### config.mk
export PLATFORM = asap7
export DESIGN_NAME = reset_sequencer
export DESIGN_NICKNAME = d
export VERILOG_FILES = /design/src/rtl/reset_sequencer.sv
export SDC_FILE = /design/constraint.sdc
export NUM_CORES = 1
export LEC_CHECK = 0
export BUFFER_PORTS_ARGS = -buffer_cell BUFx2_ASAP7_75t_R
export CAP_MARGIN = 20
export CELL_PAD_IN_SITES_DETAIL_PLACEMENT = 1
export CELL_PAD_IN_SITES_GLOBAL_PLACEMENT = 1
export CORE_MARGIN = 1
export CORE_UTILIZATION = 55
export CORNER = WC
export CTS_BUF_LIST = BUFx8_ASAP7_75t_R
export DETAILED_ROUTE_END_ITERATION = 12
export GPL_ROUTABILITY_DRIVEN = 0
export PLACE_DENSITY_LB_ADDON = 0.1
export SLEW_MARGIN = 20
export SYNTH_ARGS = -nofsm -noshare
export SYNTH_HDL_FRONTEND = slang
export SYNTH_SLANG_ARGS = --single-unit
### constraint.sdc
# times in ps, capacitances in fF
create_clock -name CLK -period 1180 [get_ports CLK]
set_clock_uncertainty 20 [all_clocks]
set_input_delay 59 -clock CLK [delete_from_list [all_inputs] [get_ports CLK]]
set_output_delay 59 -clock CLK [all_outputs]
set_load 1 [all_outputs]
### src/rtl/reset_sequencer.sv
// rtl/reset_sequencer.sv - staged reset release after hold time and filtered PLL lock
//
// Purpose: holds all stage resets for HOLD_CNT cycles, waits for LOCK_FILTER
// consecutive PLL_LOCKED samples, then releases RST_STAGE[0..NSTAGES-1] one per
// STAGE_DLY cycles. Lock loss or a soft request after release has begun restarts
// the whole sequence.
// Optional feature macro: RESET_SEQ_STATUS_EN (adds RESTART_CNT and LAST_CAUSE).
//
// Ports:
//   CLK          in   clock, rising edge
//   RST_N        in   synchronous active-low reset
//   PLL_LOCKED   in   PLL lock flag, synchronous to CLK
//   SOFT_RST_REQ in   1 = request full re-sequence
//   RST_STAGE    out  active-high stage resets, bit 0 released first
//   READY        out  all stages released
//   BUSY         out  sequence not in RUN
//   RESTART_CNT  out  saturating restart count (status build only)
//   LAST_CAUSE   out  01 lock loss, 10 soft request (status build only)

module reset_sequencer #(
  parameter int NSTAGES     = 4,
  parameter int HOLD_CNT    = 16,
  parameter int LOCK_FILTER = 4,
  parameter int STAGE_DLY   = 8
) (
  input  logic               CLK,
  input  logic               RST_N,
  input  logic               PLL_LOCKED,
  input  logic               SOFT_RST_REQ,
  output logic [NSTAGES-1:0] RST_STAGE,
  output logic               READY,
  output logic               BUSY
`ifdef RESET_SEQ_STATUS_EN
  ,
  output logic [7:0]         RESTART_CNT,
  output logic [1:0]         LAST_CAUSE
`endif
);

  localparam int IDXW = (NSTAGES > 1) ? $clog2(NSTAGES) : 1;
  localparam logic [15:0]     HOLD_LAST = 16'(HOLD_CNT - 1);
  localparam logic [15:0]     FILT_LAST = 16'(LOCK_FILTER - 1);
  localparam logic [15:0]     DLY_LAST  = 16'(STAGE_DLY - 1);
  localparam logic [IDXW-1:0] IDX_LAST  = IDXW'(NSTAGES - 1);

  typedef enum logic [1:0] {
    S_HOLD,
    S_WAIT_LOCK,
    S_RELEASE,
    S_RUN
  } state_t;

  state_t              state_q, state_d;
  logic [15:0]         hold_cnt_q, hold_cnt_d;
  logic [15:0]         filt_q, filt_d;
  logic [15:0]         dly_q, dly_d;
  logic [IDXW-1:0]     idx_q, idx_d;
  logic [NSTAGES-1:0]  rst_stage_q, rst_stage_d;
  logic                ready_q, ready_d;
  logic                busy_q, busy_d;
  logic                restart;
  logic                lock_loss;

  always_comb begin
    state_d     = state_q;
    hold_cnt_d  = hold_cnt_q;
    filt_d      = filt_q;
    dly_d       = dly_q;
    idx_d       = idx_q;
    rst_stage_d = rst_stage_q;
    restart     = 1'b0;
    lock_loss   = !PLL_LOCKED;

    case (state_q)
      S_HOLD: begin
        if (hold_cnt_q == HOLD_LAST) begin
          state_d    = S_WAIT_LOCK;
          hold_cnt_d = '0;
          filt_d     = '0;
        end else begin
          hold_cnt_d = hold_cnt_q + 16'd1;
        end
      end
      S_WAIT_LOCK: begin
        if (!PLL_LOCKED) begin
          filt_d = '0;
        end else if (filt_q == FILT_LAST) begin
          state_d = S_RELEASE;
          filt_d  = '0;
          idx_d   = '0;
          dly_d   = '0;
        end else begin
          filt_d = filt_q + 16'd1;
        end
      end
      S_RELEASE: begin
        // A restart request wins over a stage release due on the same edge.
        if (lock_loss || SOFT_RST_REQ) begin
          restart = 1'b1;
        end else if (dly_q == DLY_LAST) begin
          dly_d = '0;
          for (int i = 0; i < NSTAGES; i++) begin
            if (IDXW'(i) == idx_q) rst_stage_d[i] = 1'b0;
          end
          if (idx_q == IDX_LAST) state_d = S_RUN;
          else                   idx_d   = idx_q + 1'b1;
        end else begin
          dly_d = dly_q + 16'd1;
        end
      end
      S_RUN: begin
        if (lock_loss || SOFT_RST_REQ) restart = 1'b1;
      end
      default: state_d = S_HOLD;
    endcase

    // Re-assert every stage at once so downstream blocks never see a partial reset.
    if (restart) begin
      state_d     = S_HOLD;
      hold_cnt_d  = '0;
      filt_d      = '0;
      dly_d       = '0;
      idx_d       = '0;
      rst_stage_d = '1;
    end

    ready_d = (state_d == S_RUN);
    busy_d  = (state_d != S_RUN);
  end

  always_ff @(posedge CLK) begin
    if (!RST_N) begin
      state_q     <= S_HOLD;
      hold_cnt_q  <= '0;
      filt_q      <= '0;
      dly_q       <= '0;
      idx_q       <= '0;
      rst_stage_q <= '1;
      ready_q     <= 1'b0;
      busy_q      <= 1'b1;
    end else begin
      state_q     <= state_d;
      hold_cnt_q  <= hold_cnt_d;
      filt_q      <= filt_d;
      dly_q       <= dly_d;
      idx_q       <= idx_d;
      rst_stage_q <= rst_stage_d;
      ready_q     <= ready_d;
      busy_q      <= busy_d;
    end
  end

  assign RST_STAGE = rst_stage_q;
  assign READY     = ready_q;
  assign BUSY      = busy_q;

`ifdef RESET_SEQ_STATUS_EN
  logic [7:0] restart_cnt_q, restart_cnt_d;
  logic [1:0] last_cause_q, last_cause_d;

  always_comb begin
    restart_cnt_d = restart_cnt_q;
    last_cause_d  = last_cause_q;
    if (restart) begin
      if (restart_cnt_q != 8'hFF) restart_cnt_d = restart_cnt_q + 8'd1;
      // Lock loss is reported when both causes coincide.
      last_cause_d = lock_loss ? 2'b01 : 2'b10;
    end
  end

  always_ff @(posedge CLK) begin
    if (!RST_N) begin
      restart_cnt_q <= '0;
      last_cause_q  <= '0;
    end else begin
      restart_cnt_q <= restart_cnt_d;
      last_cause_q  <= last_cause_d;
    end
  end

  assign RESTART_CNT = restart_cnt_q;
  assign LAST_CAUSE  = last_cause_q;
`endif

endmodule

### asap7_excerpts/config.mk
# Excerpt of asap7/config.mk
# The design's config.mk overrides what is set with ?=.
export DONT_USE_CELLS          = *x1p*_ASAP7* *xp*_ASAP7*
export DONT_USE_CELLS          += SDF* ICG*
export IO_PLACER_H             ?= M4
export IO_PLACER_V             ?= M5
export MIN_ROUTING_LAYER       ?= M2
export MIN_CLK_ROUTING_LAYER   ?= M4
export MAX_ROUTING_LAYER       ?= M7
### asap7_excerpts/tech.lef
# Excerpt of asap7/lef/asap7_tech_1x_201209.lef
LAYER M1
  TYPE ROUTING ;
  DIRECTION VERTICAL ;
  PITCH 0.036 ;
  WIDTH 0.018 ;
END M1
LAYER M2
  TYPE ROUTING ;
  DIRECTION HORIZONTAL ;
  WIDTH 0.018 ;
  PITCH 0.045 0.036 ;
END M2
LAYER M3
  TYPE ROUTING ;
  DIRECTION VERTICAL ;
  PITCH 0.036 ;
  WIDTH 0.018 ;
END M3
LAYER M4
  TYPE ROUTING ;
  DIRECTION HORIZONTAL ;
  PITCH 0.048 ;
  WIDTH 0.024 ;
END M4
LAYER M5
  TYPE ROUTING ;
  DIRECTION VERTICAL ;
  PITCH 0.048 ;
  WIDTH 0.024 ;
END M5
LAYER M6
  TYPE ROUTING ;
  DIRECTION HORIZONTAL ;
  PITCH 0.064 ;
  WIDTH 0.032 ;
END M6
LAYER M7
  TYPE ROUTING ;
  DIRECTION VERTICAL ;
  PITCH 0.064 ;
  WIDTH 0.032 ;
  TYPE ROUTING ;
  DIRECTION VERTICAL ;
END M7
# Excerpt of asap7/lef/asap7sc7p5t_28_R_1x_220121a.lef
SITE asap7sc7p5t
  CLASS CORE ;
  SIZE 0.054 BY 0.270 ;
END asap7sc7p5t
### asap7_excerpts/setRC.tcl
# Excerpt of asap7/setRC.tcl
# Resistance in kohm and capacitance in fF, per um of wire. Final timing uses extracted values instead.
set_layer_rc -layer M2 -resistance 4.62311E-02 -capacitance 1.84542E-01
set_layer_rc -layer M3 -resistance 3.63251E-02 -capacitance 1.53955E-01
set_layer_rc -layer M4 -resistance 2.03083E-02 -capacitance 1.89434E-01
set_layer_rc -layer M5 -resistance 1.93005E-02 -capacitance 1.71593E-01
set_layer_rc -layer M6 -resistance 1.18619E-02 -capacitance 1.76146E-01
set_layer_rc -layer M7 -resistance 1.25311E-02 -capacitance 1.47030E-01
set_wire_rc -signal -resistance 3.23151E-02 -capacitance 1.73323E-01
set_wire_rc -clock -resistance 5.13971E-02 -capacitance 1.44549E-01
### asap7_excerpts/cells.lib
/* Excerpt of the cell library that the flow read, with its values unchanged. Cells: for some kinds
   of gate, the type with the most total area after synthesis of the first run. It also covers part
   of the worst setup path after layout of the first run. Some of that path's arcs have their delay
   table, in full. Units and nominal conditions, the same in each file, are given once. Other cells,
   attributes and tables are omitted. */
/* asap7/lib/NLDM/asap7sc7p5t_INVBUF_RVT_SS_nldm_220122.lib.gz */
library (asap7sc7p5t_INVBUF_RVT_SS_nldm_211120) {
  delay_model : table_lookup;
  capacitive_load_unit (1,ff);
  leakage_power_unit : "1pW";
  time_unit : "1ps";
  voltage_unit : "1V";
  nom_temperature : 100;
  nom_voltage : 0.63;
  operating_conditions (PVT_0P63V_100C) {
    process : 1;
    temperature : 100;
    voltage : 0.63;
  }
  lu_table_template (delay_template_7x7_x1) {
    variable_1 : input_net_transition;
    variable_2 : total_output_net_capacitance;
  }
  cell (INVx1_ASAP7_75t_R) {
    area : 0.04374;
    pin (Y) {
      direction : output;
      function : "!A";
      timing () {
        related_pin : "A";
        timing_sense : negative_unate;
        timing_type : combinational;
        cell_fall (delay_template_7x7_x1) {
          index_1 ("5, 10, 20, 40, 80, 160, 320");
          index_2 ("0.72, 1.44, 2.88, 5.76, 11.52, 23.04, 46.08");
          values ( \
            "8.10077, 11.6397, 18.61, 32.5206, 60.4052, 116.053, 227.272", \
            "10.0385, 13.475, 20.5114, 34.4091, 62.2385, 117.783, 229.035", \
            "13.3213, 17.2632, 24.2587, 38.2193, 66.037, 121.527, 232.688", \
            "17.9629, 23.5335, 31.9242, 45.8725, 73.6283, 129.002, 240.03", \
            "24.2246, 32.2549, 44.0278, 61.344, 89.3587, 144.255, 254.776", \
            "32.7812, 43.8698, 60.0924, 84.6722, 119.795, 176.055, 286.655", \
            "43.8774, 59.4999, 82.2933, 116.631, 166.354, 236.966, 349.355" \
          );
        }
      }
    }
    pin (A) {
      direction : input;
      capacitance : 0.578766;
      rise_capacitance : 0.578766;
      fall_capacitance : 0.578112;
    }
  }
}
/* asap7/lib/NLDM/asap7sc7p5t_OA_RVT_SS_nldm_211120.lib.gz */
library (asap7sc7p5t_OA_RVT_SS_nldm_211120) {
  cell (OAI21x1_ASAP7_75t_R) {
    area : 0.11664;
    leakage_power () {
      value : 1909.21;
    }
    pin (Y) {
      direction : output;
      function : "(!A1 * !A2) + (!B)";
    }
    pin (A1) {
      direction : input;
      capacitance : 1.02824;
      rise_capacitance : 1.02824;
      fall_capacitance : 1.01848;
    }
    pin (A2) {
      direction : input;
      capacitance : 0.874367;
      rise_capacitance : 0.874367;
      fall_capacitance : 0.872499;
    }
    pin (B) {
      direction : input;
      capacitance : 1.16756;
      rise_capacitance : 1.16664;
      fall_capacitance : 1.16756;
    }
  }
}
/* asap7/lib/NLDM/asap7sc7p5t_SEQ_RVT_SS_nldm_220123.lib */
library (asap7sc7p5t_SEQ_RVT_SS_nldm_220123) {
  cell (DFFHQNx1_ASAP7_75t_R) {
    area : 0.2916;
    leakage_power () {
      value : 3148.24;
    }
    pin (QN) {
      direction : output;
      function : "IQN";
    }
    pin (CLK) {
      direction : input;
      capacitance : 0.446638;
      rise_capacitance : 0.446567;
      fall_capacitance : 0.446638;
    }
    pin (D) {
      direction : input;
      capacitance : 0.524726;
      rise_capacitance : 0.524726;
      fall_capacitance : 0.518657;
    }
    ff (IQN,IQNN) {
      clocked_on : "CLK";
      next_state : "!D";
    }
  }
}
/* asap7/lib/NLDM/asap7sc7p5t_SIMPLE_RVT_SS_nldm_211120.lib.gz */
library (asap7sc7p5t_SIMPLE_RVT_SS_nldm_211120) {
  lu_table_template (delay_template_7x7_x1) {
    variable_1 : input_net_transition;
    variable_2 : total_output_net_capacitance;
  }
  cell (AND3x1_ASAP7_75t_R) {
    area : 0.08748;
    leakage_power () {
      value : 1507.8;
    }
    pin (Y) {
      direction : output;
      function : "(A * B * C)";
    }
    pin (A) {
      direction : input;
      capacitance : 0.548668;
      rise_capacitance : 0.547046;
      fall_capacitance : 0.548668;
    }
    pin (B) {
      direction : input;
      capacitance : 0.511133;
      rise_capacitance : 0.511133;
      fall_capacitance : 0.501984;
    }
    pin (C) {
      direction : input;
      capacitance : 0.510343;
      rise_capacitance : 0.510343;
      fall_capacitance : 0.499426;
    }
  }
  cell (OR2x4_ASAP7_75t_R) {
    area : 0.11664;
    pin (Y) {
      direction : output;
      function : "(A) + (B)";
      timing () {
        related_pin : "A";
        timing_sense : positive_unate;
        timing_type : combinational;
        cell_fall (delay_template_7x7_x1) {
          index_1 ("5, 10, 20, 40, 80, 160, 320");
          index_2 ("2.88, 5.76, 11.52, 23.04, 46.08, 92.16, 184.32");
          values ( \
            "50.1501, 56.3857, 66.2978, 82.772, 112.291, 168.892, 281.039", \
            "51.5808, 57.8038, 67.704, 84.213, 113.73, 170.331, 282.491", \
            "54.1532, 60.3888, 70.3237, 86.8295, 116.36, 172.974, 285.118", \
            "59.1863, 65.4237, 75.3398, 91.8559, 121.392, 178.01, 290.15", \
            "68.5988, 74.832, 84.7899, 101.312, 130.896, 187.443, 299.578", \
            "82.3961, 88.9638, 99.429, 116.329, 146.24, 202.841, 314.885", \
            "100.968, 108.153, 119.283, 137.03, 167.443, 224.088, 336.291" \
          );
        }
      }
    }
    pin (A) {
      direction : input;
      capacitance : 0.47096;
      rise_capacitance : 0.46315;
      fall_capacitance : 0.47096;
    }
    pin (B) {
      direction : input;
      capacitance : 0.486329;
      rise_capacitance : 0.486329;
      fall_capacitance : 0.485646;
    }
  }
  cell (OR3x1_ASAP7_75t_R) {
    area : 0.08748;
    leakage_power () {
      value : 1201.74;
    }
    pin (Y) {
      direction : output;
      function : "(A) + (B) + (C)";
    }
    pin (A) {
      direction : input;
      capacitance : 0.549179;
      rise_capacitance : 0.549179;
      fall_capacitance : 0.548439;
    }
    pin (B) {
      direction : input;
      capacitance : 0.510903;
      rise_capacitance : 0.504309;
      fall_capacitance : 0.510903;
    }
    pin (C) {
      direction : input;
      capacitance : 0.511424;
      rise_capacitance : 0.50249;
      fall_capacitance : 0.511424;
    }
  }
}
**Word-level counts from Yosys, hierarchy flattened**

Index checks and enable logic that the tools add are counted.

- Input port bits: 4
- Output and inout bits: 6
- Flip-flop bits (word level): 58

- Add/subtract/negate cells: 4
- Multiplexer cells: 26
- Reduce and logical (&&, ||, !) cells: 15
- Bitwise operators: 2
- Equality and inequality tests: 18

Operators by type and width:

| cell | count |
|---|---|
| 16-bit two-way mux | 8 |
| 16-bit case mux with 2 select lines | 2 |
| 16-bit by 1-bit adder with 16-bit output (second input constant) | 3 |
| 2-bit two-way mux | 12 |
| 4-bit AND reduction | 5 |
| 16-bit by 2-bit equality test with 1-bit output (second input constant) | 1 |
| 16-bit by 3-bit equality test with 1-bit output (second input constant) | 1 |
| 16-bit by 4-bit equality test with 1-bit output (second input constant) | 1 |
| 2-bit inequality test (second input constant) | 7 |
| 2-bit equality test (second input constant) | 4 |
| 2-bit case mux with 3 select lines | 1 |
| 6-bit AND reduction | 1 |
| 2-bit equality test (first input constant) | 2 |
| 2-bit zero test | 2 |
| 2-bit case mux with 2 select lines | 1 |
| 2-bit nonzero test | 2 |
| 2-bit OR reduction | 2 |
| 2-bit by 1-bit adder with 2-bit output (second input constant) | 1 |
| 1-bit by 2-bit equality test with 1-bit output (first input constant) | 1 |
| 2-bit by 1-bit equality test with 1-bit output (second input constant) | 1 |
| 1-bit two-way mux | 2 |
| 1-bit inverter | 2 |
| 2-bit AND reduction | 1 |
| 1-bit zero test | 1 |
| 1-bit logical OR | 1 |

**Depth between registers and ports, before layout**

Gate-level depths: netlist of the first run.

- Word-level depth: 7
- Gate-level depth with buffers: 9
- Mapped depth without buffers: 5

**Worst setup path before layout of the first run**

OpenSTA, ideal clock, no wires.

- Kind: reg2reg
- Start point: register dly_q[3]
- End point: register dly_q[7]
- Arrival time: 455.9 ps
- Data required time: 1130.0 ps
- Stages on the path, launching flop included: 7
- Clock period less this slack: 505.8 ps
- Slack: 674.2 ps
- Cell sequence: DFFHQNx1 -> OR5x1 -> OR4x1 -> OA33x2 -> BUFx6f -> OR5x1 -> OAI21x1

- Longest elaborated chain between the ends: 4
- Elaborated cells on any way between the ends: 5
- Classes of those cells: add/sub: 1; eq/ne: 1; mux: 3

Ends and longest elaborated chain:

| what | RTL line | text |
|---|---|---|
| start: declaration | 56 | `logic [15:0] dly_q, dly_d;` |
| start signal: assignment | 145 | `dly_q <= dly_d;` |
| 16-bit by 1-bit adder with 16-bit output or 16-bit by 3-bit equality test with 1-bit output (tied branches) | 108, 100 |  |
| 16-bit two-way mux (*) | 100 | `end else if (dly_q == DLY_LAST) begin` |
| 16-bit two-way mux (*) | 98 | `if (lock_loss \|\| SOFT_RST_REQ) begin` |
| 16-bit case mux with 2 select lines (*) | 74 | `case (state_q)` |

Mark *: on every way between the ends. The rest lies on a longest branch, timed or not. The select of a mux whose other input is x is not followed.
A chain may end at the register's enable or synchronous reset.

**Worst setup path after layout of the first run**

- Start point: register state_q[0]
- End point: register dly_q[14]

- Longest elaborated chain between the ends: 4
- Elaborated cells on any way between the ends: 12
- Classes of those cells: eq/ne: 6; mux: 2; reduce/logical: 4

Ends and longest elaborated chain:

| what | RTL line | text |
|---|---|---|
| start: declaration | 53 | `state_t state_q, state_d;` |
| start signal: assignment | 142 | `state_q <= state_d;` |
| 2-bit equality test | 74 |  |
| 2-bit OR reduction (no line) | -- |  |
| 1-bit two-way mux | -- |  |
| 2-bit OR reduction (no line) | -- |  |

Parallel ways exist; a longest one is shown, timed or not.

**Use of the excerpt's cells after synthesis of the first run**

Instances and area:

| cell type | count | area (sq um) |
|---|---|---|
| DFFHQNx1 | 58 | 16.913 |
| AND3x1 | 34 | 2.974 |
| OAI21x1 | 21 | 2.449 |
| OR3x1 | 25 | 2.187 |
| INVx1 | 35 | 1.531 |
| OR2x4 | 3 | 0.350 |
| other types (26) | 189 | 19.348 |
| all cells | 365 | 45.752 |

**Slew, load and delay along the final worst setup path of the first run**

Extracted parasitics: loads include the wires, and delays are computed at the effective capacitance, not at the whole load.

- Kind: reg2reg
- Launch clock arrival: 74.3 ps

Arcs:

| cell type | arc | edge in and out | wire delay to the input (ps) | input transition (ps) | load capacitance (fF) | arc delay (ps) |
|---|---|---|---|---|---|---|
| DFFHQNx1 | CLK->QN | rise->rise | 0.0 | 21.6 | 6.31 | 119.6 |
| INVx1 | A->Y | rise->fall | 0.5 | 107.5 | 2.92 | 49.8 |
| OR4x2 | B->Y | fall->fall | 0.2 | 54.8 | 5.88 | 95.9 |
| OA33x2 | A2->Y | fall->fall | 0.5 | 52.6 | 11.07 | 105.4 |
| OR2x4 | A->Y | fall->fall | 3.4 | 80.5 | 0.79 | 64.2 |
| OA211x2 | B->Y | fall->fall | 0.1 | 20.2 | 0.75 | 54.7 |

- Arrival time: 568.5 ps
- Data required time: 1228.5 ps
- Slack: 660.0 ps

==> results.py, run 1 <==
metrics = {
    "run_status": {
        "run_status": "finished, final reports clean",
    },
    "floorplanning": {
        "die_w_um": 11.1,
        "fp.dieH_um": 11.1,
        "rows": 33,
        "initial_core_util": 0.566,
        "die-area_um2": 124,
        "core_um2": 80.8,
        "io_pins": 10,
    },
    "drt": {
        "firstDrtPassIters": 4,
        "routed_via_density": 7.44,
        "drt-initial-drc-count": 109,
        "route.m3.wl_um": 432,
        "m2_length_um": 346,
        "wl_per_cell_um": 1.94,
        "wl_m4_um": 39,
        "drt_wl_total_um": 836,
        "num_vias": 3212,
        "antenna_left": 0,
        "post-route-drc-count": 0,
    },
    "logic_synthesis": {
        "synth_top_cell_by_area": "DFFHQNx1",
        "yosys_warnings": 1,
        "synth_cell_types": 32,
        "synth.area.top_cells": "DFFHQNx1, AND3x1, OAI21x1",
        "synth_area_um2": 45.8,
        "synth_top_area_frac": 0.370,
        "async_flop_share": 0,
        "ys_ff_latch": 58,
        "syn_area_per_cell_um2": 0.125,
        "synthFlopType": "DFFHQNx1",
        "seq_area_frac_synth": 0.370,
        "syn_inst": 365,
        "syn_nets": 369,
    },
    "global_routing": {
        "grt_usage": 0.0870,
        "first_global_vias": 3103,
        "grt_overflow_total": 0,
        "grt_max_degree": 35,
        "grt_pass1_wl_mm": 1.40,
    },
    "finish": {
        "syn2layout_area_growth_pct": 5.74,
        "multi_input_area_um2": 25.3,
        "layout_common_cells": "DFFHQNx1, INVx1, AND3x1, OR3x1, NAND2x1",
        "fillers": 578,
        "seq_area_um2": 16.9,
        "final_nets": 365,
        "layout_commonest_cell": "DFFHQNx1",
        "antennaDiodeCount": 0,
        "fin_cells": 432,
        "drive_gt1_frac": 0.224,
    },
    "cts": {
        "clock_latency_ps": 76,
        "cts.clk_slew.worst_paths_ps": 22,
        "cts_sinks": 58,
        "cts_tree": "built",
        "cts_buffers": 9,
        "h-tree-depth": 3,
        "root_buffer": "BUFx8",
        "cts.repair.resized": 0,
        "cts.path.max_buffers": 2,
        "cts_hold_buffers": 0,
        "postCtsSetupBuffers": 0,
    },
    "timing": {
        "setup_tns_ps": 0,
        "setup_viol": 0,
        "max_slew_margin": 0.366,
        "worst_slack_ps": 660,
        "rsz0062_at_grt": "no",
        "tightest_slew_ps": 203,
        "final_max_slew_viol_count": 0,
        "fin_crit_ps": 520,
        "max_freq_mhz": 1920,
        "hold_slack_ps": 8.83,
        "fin_crit_sh": 0.441,
        "hold_viol": 0,
    },
    "worst_hold_path": {
        "hold_class": "input port to register",
    },
    "power_and_ir_drop": {
        "power.share.switching": 0.222,
        "ir_drop_v": 0.000539,
        "share_comb_of_total_power": 0.026,
        "switching_power_mw": 0.0197,
        "seqPwrFrac": 0.524,
        "p_leak_nw": 624,
        "power_density_nw_per_um2": 1830,
        "internal_power_mw": 0.0684,
        "clkPwrFrac": 0.450,
    },
    "placement": {
        "dpl.cell_count": 416,
        "io_buffer_count": 9,
        "dpl.hpwl_um": 599,
        "dpl_worst_slack_ps": 664,
    },
    "setup_path": {
        "cp.arrival_ps": 568,
        "path_cells": "INVx1 -> OR4x2 -> OA33x2 -> OR2x4 -> OA211x2",
        "crit_slowest_cell": "DFFHQNx1",
        "path_buf_inv": 1,
        "cpLargestDelayFamily": "compound AO/OA/AOI/OAI gates",
        "required_ps": 1228,
        "cp_max_fo": 13,
        "rrSetupSlack_ps": 660,
        "cp-start-kind": "register",
        "critical-path-max-stage-delay_ps": 120,
        "worst_setup_path_end_kind": "register",
        "critical_path_class": "register to register",
    },
    "job": {
        "cap_violations": 0,
    },
}
-- area by class of cell --
cell class / instances / area share
Multi-Input combinational cell: 248 / 0.524
Sequential cell: 58 / 0.350
Tap cell: 66 / 0.0398
Clock buffer: 9 / 0.0325
Inverter: 35 / 0.0316
Timing Repair Buffer: 9 / 0.0136
Clock inverter: 7 / 0.00934
-- per-layer routing --
metal,up-vias,global-route usage,part of all wire
M7,-,0,0
M6,0,0,0
M5,0,0.0282,0.020
M4,25,0.0189,0.047
M3,111,0.184,0.52
M2,1781,0.190,0.41
M1,1295,-,-
-- stage by stage --
step | power, mW | utilization | cell area (um^2)
6_report | 0.0887 | 0.598 | 48.4
5_1_grt | 0.0907 | 0.598 | 48.4
4_1_cts | 0.0890 | 0.598 | 48.4
3_5_place_dp | 0.0504 | 0.573 | 46.3
3_3_place_gp | 0.0503 | 0.573 | 46.3
2_1_floorplan | 0.0501 | - | 45.8
-- flip-flops by register name, indices dropped and copies added (netlist names) --
register    count
state_q         2
filt_q         16
dly_q          16
READY           1
hold_cnt_q     16
BUSY            1
RST_STAGE       4
idx_q           2
-- Yosys cell counts (3+ instances only) --
cell / count
BUFx3: 6
NOR2x1: 16
OR4x1: 13
AND4x1: 13
OA21x2: 8
AND2x2: 13
AO21x1: 20
OR2x2: 10
OR5x1: 9
OR3x1: 25
OR2x4: 3
NAND2x1: 22
OAI21x1: 21
AND5x1: 6
OA211x2: 13
NAND3x1: 3
BUFx2: 16
XOR2x2: 4
INVx1: 35
AND3x1: 34
DFFHQNx1: 58
AO31x2: 3
-- worst reg2reg max path, stage delays in order, from the launching register on --
cell and delay, ps:
DFFHQNx1 120, INVx1 50, OR4x2 96, OA33x2 106, OR2x4 68, OA211x2 55
-- cell families (layout without fill, tap and decap cells) --
logic type      after synthesis  count (layout)  share of synthesized area
flops                        58              58                      0.370
buf+inv                      59              60                     0.0768
xor+xnor                      5               5                     0.0175
compound gates               73              73                      0.184
simple gates                170             170                      0.352
-- power by group through the flow --
stage                     combinational, mW  clock [mW]  sequential, mW
after detailed placement            0.00232           0          0.0480
after floorplan                     0.00221           0          0.0479
final                               0.00231      0.0399          0.0465
after global placement              0.00230           0          0.0480
after CTS                           0.00233      0.0401          0.0465
after global routing                0.00242      0.0418          0.0465
-- final timing paths --
path,cells past startpoint,endpoint,from
worst max-delay path,5,dly_q[14],state_q[0]
worst min-delay path,2,state_q[1],RST_N
worst max register to register,5,dly_q[14],state_q[0]
worst min register to register,1,RST_STAGE[0],RST_STAGE[0]
(Power assumes the default switching activity.)
==> run 2: changes to the inputs <==
Settings changed: CORE_UTILIZATION 55 to 51.
Clock period 1180 ps to 500 ps, I/O delays scaled along.
==> run 2 against run 1 <==
Effect of this change: sequential power grew 130%; count of clock-buffer cells in the layout rose by 1; register-to-register slack worse by 650 ps; core utilization fell by 0.64 points; critical endpoint unchanged.
==> results.py, run 2 (synthesis results as in run 1) <==
metrics = {
    "run_status": {
        "run_status": "finished, final reports clean",
    },
    "floorplanning": {
        "io_pins": 10,
        "core_um2": 86.3,
        "fp.dieH_um": 11.5,
        "initial_core_util": 0.530,
        "rows": 34,
        "die-area_um2": 132,
        "die_w_um": 11.5,
    },
    "timing": {
        "fin_crit_sh": 0.983,
        "max_freq_mhz": 2030,
        "hold_viol": 0,
        "setup_viol": 0,
        "max_slew_margin": 0.457,
        "final_max_slew_viol_count": 0,
        "hold_slack_ps": 6.25,
        "worst_slack_ps": 8.45,
        "tightest_slew_ps": 174,
        "fin_crit_ps": 492,
    },
    "cts": {
        "cts_tree": "built",
        "cts.clk_slew.worst_paths_ps": 21,
        "cts_buffers": 9,
        "root_buffer": "BUFx8",
        "clock_latency_ps": 74,
        "h-tree-depth": 3,
        "cts.path.max_buffers": 2,
        "cts_sinks": 58,
    },
    "setup_path": {
        "cp-startpoint": "dly_q[2]",
        "cp.arrival_ps": 529,
        "timing.rr.start": "dly_q[2]",
        "path_cells": "OR5x1 -> OR4x1 -> OA33x2 -> BUFx3 -> NOR2x1 -> OA211x2",
        "required_ps": 537,
        "rrSetupSlack_ps": 8,
        "critical-path-max-stage-delay_ps": 98,
        "cp-start-kind": "register",
        "cp_max_fo": 13,
        "worst_setup_path_end_kind": "register",
        "critical_path_class": "register to register",
        "crit_slowest_cell": "OR5x1",
    },
    "finish": {
        "final_area_um2": 51.1,
        "fin_cells": 467,
        "drive_gt1_frac": 0.291,
        "final_nets": 398,
        "layout_common_cells": "DFFHQNx1, BUFx2, INVx1, AND3x1, OR3x1",
        "syn2layout_area_growth_pct": 11.6,
        "layout_commonest_cell": "DFFHQNx1",
        "top_regs": "dly_q (16), filt_q (16), hold_cnt_q (16)",
        "fillers": 648,
        "antennaDiodeCount": 0,
    },
    "drt": {
        "m2_length_um": 364,
        "drt_wl_total_um": 860,
        "num_vias": 3299,
        "wl_per_cell_um": 1.84,
        "route.m3.wl_um": 440,
        "antenna_left": 0,
        "drt-initial-drc-count": 100,
        "firstDrtPassIters": 3,
        "post-route-drc-count": 0,
        "routed_via_density": 7.06,
        "wl_m4_um": 37,
    },
    "power_and_ir_drop": {
        "p_leak_nw": 682,
        "switching_power_mw": 0.0462,
        "seqPwrFrac": 0.512,
        "ir_drop_v": 0.00119,
        "share_comb_of_total_power": 0.027,
        "internal_power_mw": 0.167,
        "clkPwrFrac": 0.461,
        "power_density_nw_per_um2": 4180,
        "power_mw": 0.213,
        "power.share.switching": 0.216,
    },
    "worst_hold_path": {
        "min-delay-start": "PLL_LOCKED",
        "hold_class": "input port to register",
    },
    "placement": {
        "dpl_worst_slack_ps": 5.45,
        "dpl.cell_count": 444,
        "dpl_cell_area_um2": 48.4,
        "dpl.hpwl_um": 638,
        "io_buffer_count": 9,
    },
    "global_routing": {
        "grt_util_m2": 0.186,
        "busiest_layer": "M2",
        "grt_max_degree": 19,
        "grt_pass1_wl_mm": 1.45,
        "grt_usage": 0.0822,
        "grt_overflow_total": 0,
        "grt_use_m3": 0.168,
        "first_global_vias": 3166,
        "m4_usage": 0.0165,
    },
    "job": {
        "cap_violations": 0,
    },
}
==> run 2: worst max-delay path: cells and delay by family, from the launching register on <==
family	cells	cell delay [ps]
and+or+nand+nor	3	185
AOI/OAI and AO/OA	2	131
DFF	1	93
buffers and inverters	1	44
==> run 2: worst paths after layout <==
path                   to  cells after the start
max             dly_q[14]                      6
min            state_q[1]                      3
max reg2reg     dly_q[14]                      6
min reg2reg  RST_STAGE[2]                      1
==> run 2: layout make-up <==
cell class,instances,area (um^2),area share
Multi-Input combinational cell,248,25.3,0.496
Tap cell,68,1.98,0.0388
Timing Repair Buffer,42,3.18,0.0622
Sequential cell,58,16.9,0.331
Clock buffer,10,1.75,0.0343
Clock inverter,6,0.394,0.00771
Inverter,35,1.53,0.0300
==> run 2: power groups by stage <==
stage | registers, mW | clock network [mW] | logic, mW
global route | 0.109 | 0.103 | 0.00603
CTS | 0.109 | 0.0996 | 0.00575
finish | 0.109 | 0.0984 | 0.00576
floorplan | 0.113 | 0 | 0.00455
global placement | 0.113 | 0 | 0.00551
detailed placement | 0.113 | 0 | 0.00553
==> run 2: routing by layer <==
metal	part of all wire	vias up
M1	-	1361
M2	0.42	1824
M3	0.51	93
M4	0.043	21
M5	0.021	0
M6	0	0
M7	0	-
==> run 2: repair_timing <==
item                                    4_1_cts  5_1_grt
setup buffers                                 0        5
endpoints found under the hold margin         4        0
gates resized for setup                       0        0
endpoints found under the setup margin        0        4
hold buffers                                  2        0
==> run 2: stage by stage <==
step	TNS, ps	util
after detailed placement	0	0.561
after floorplan	0	-
final	0	0.592
after global placement	0	0.561
after CTS	0	0.588
after global routing	-1.56	0.592
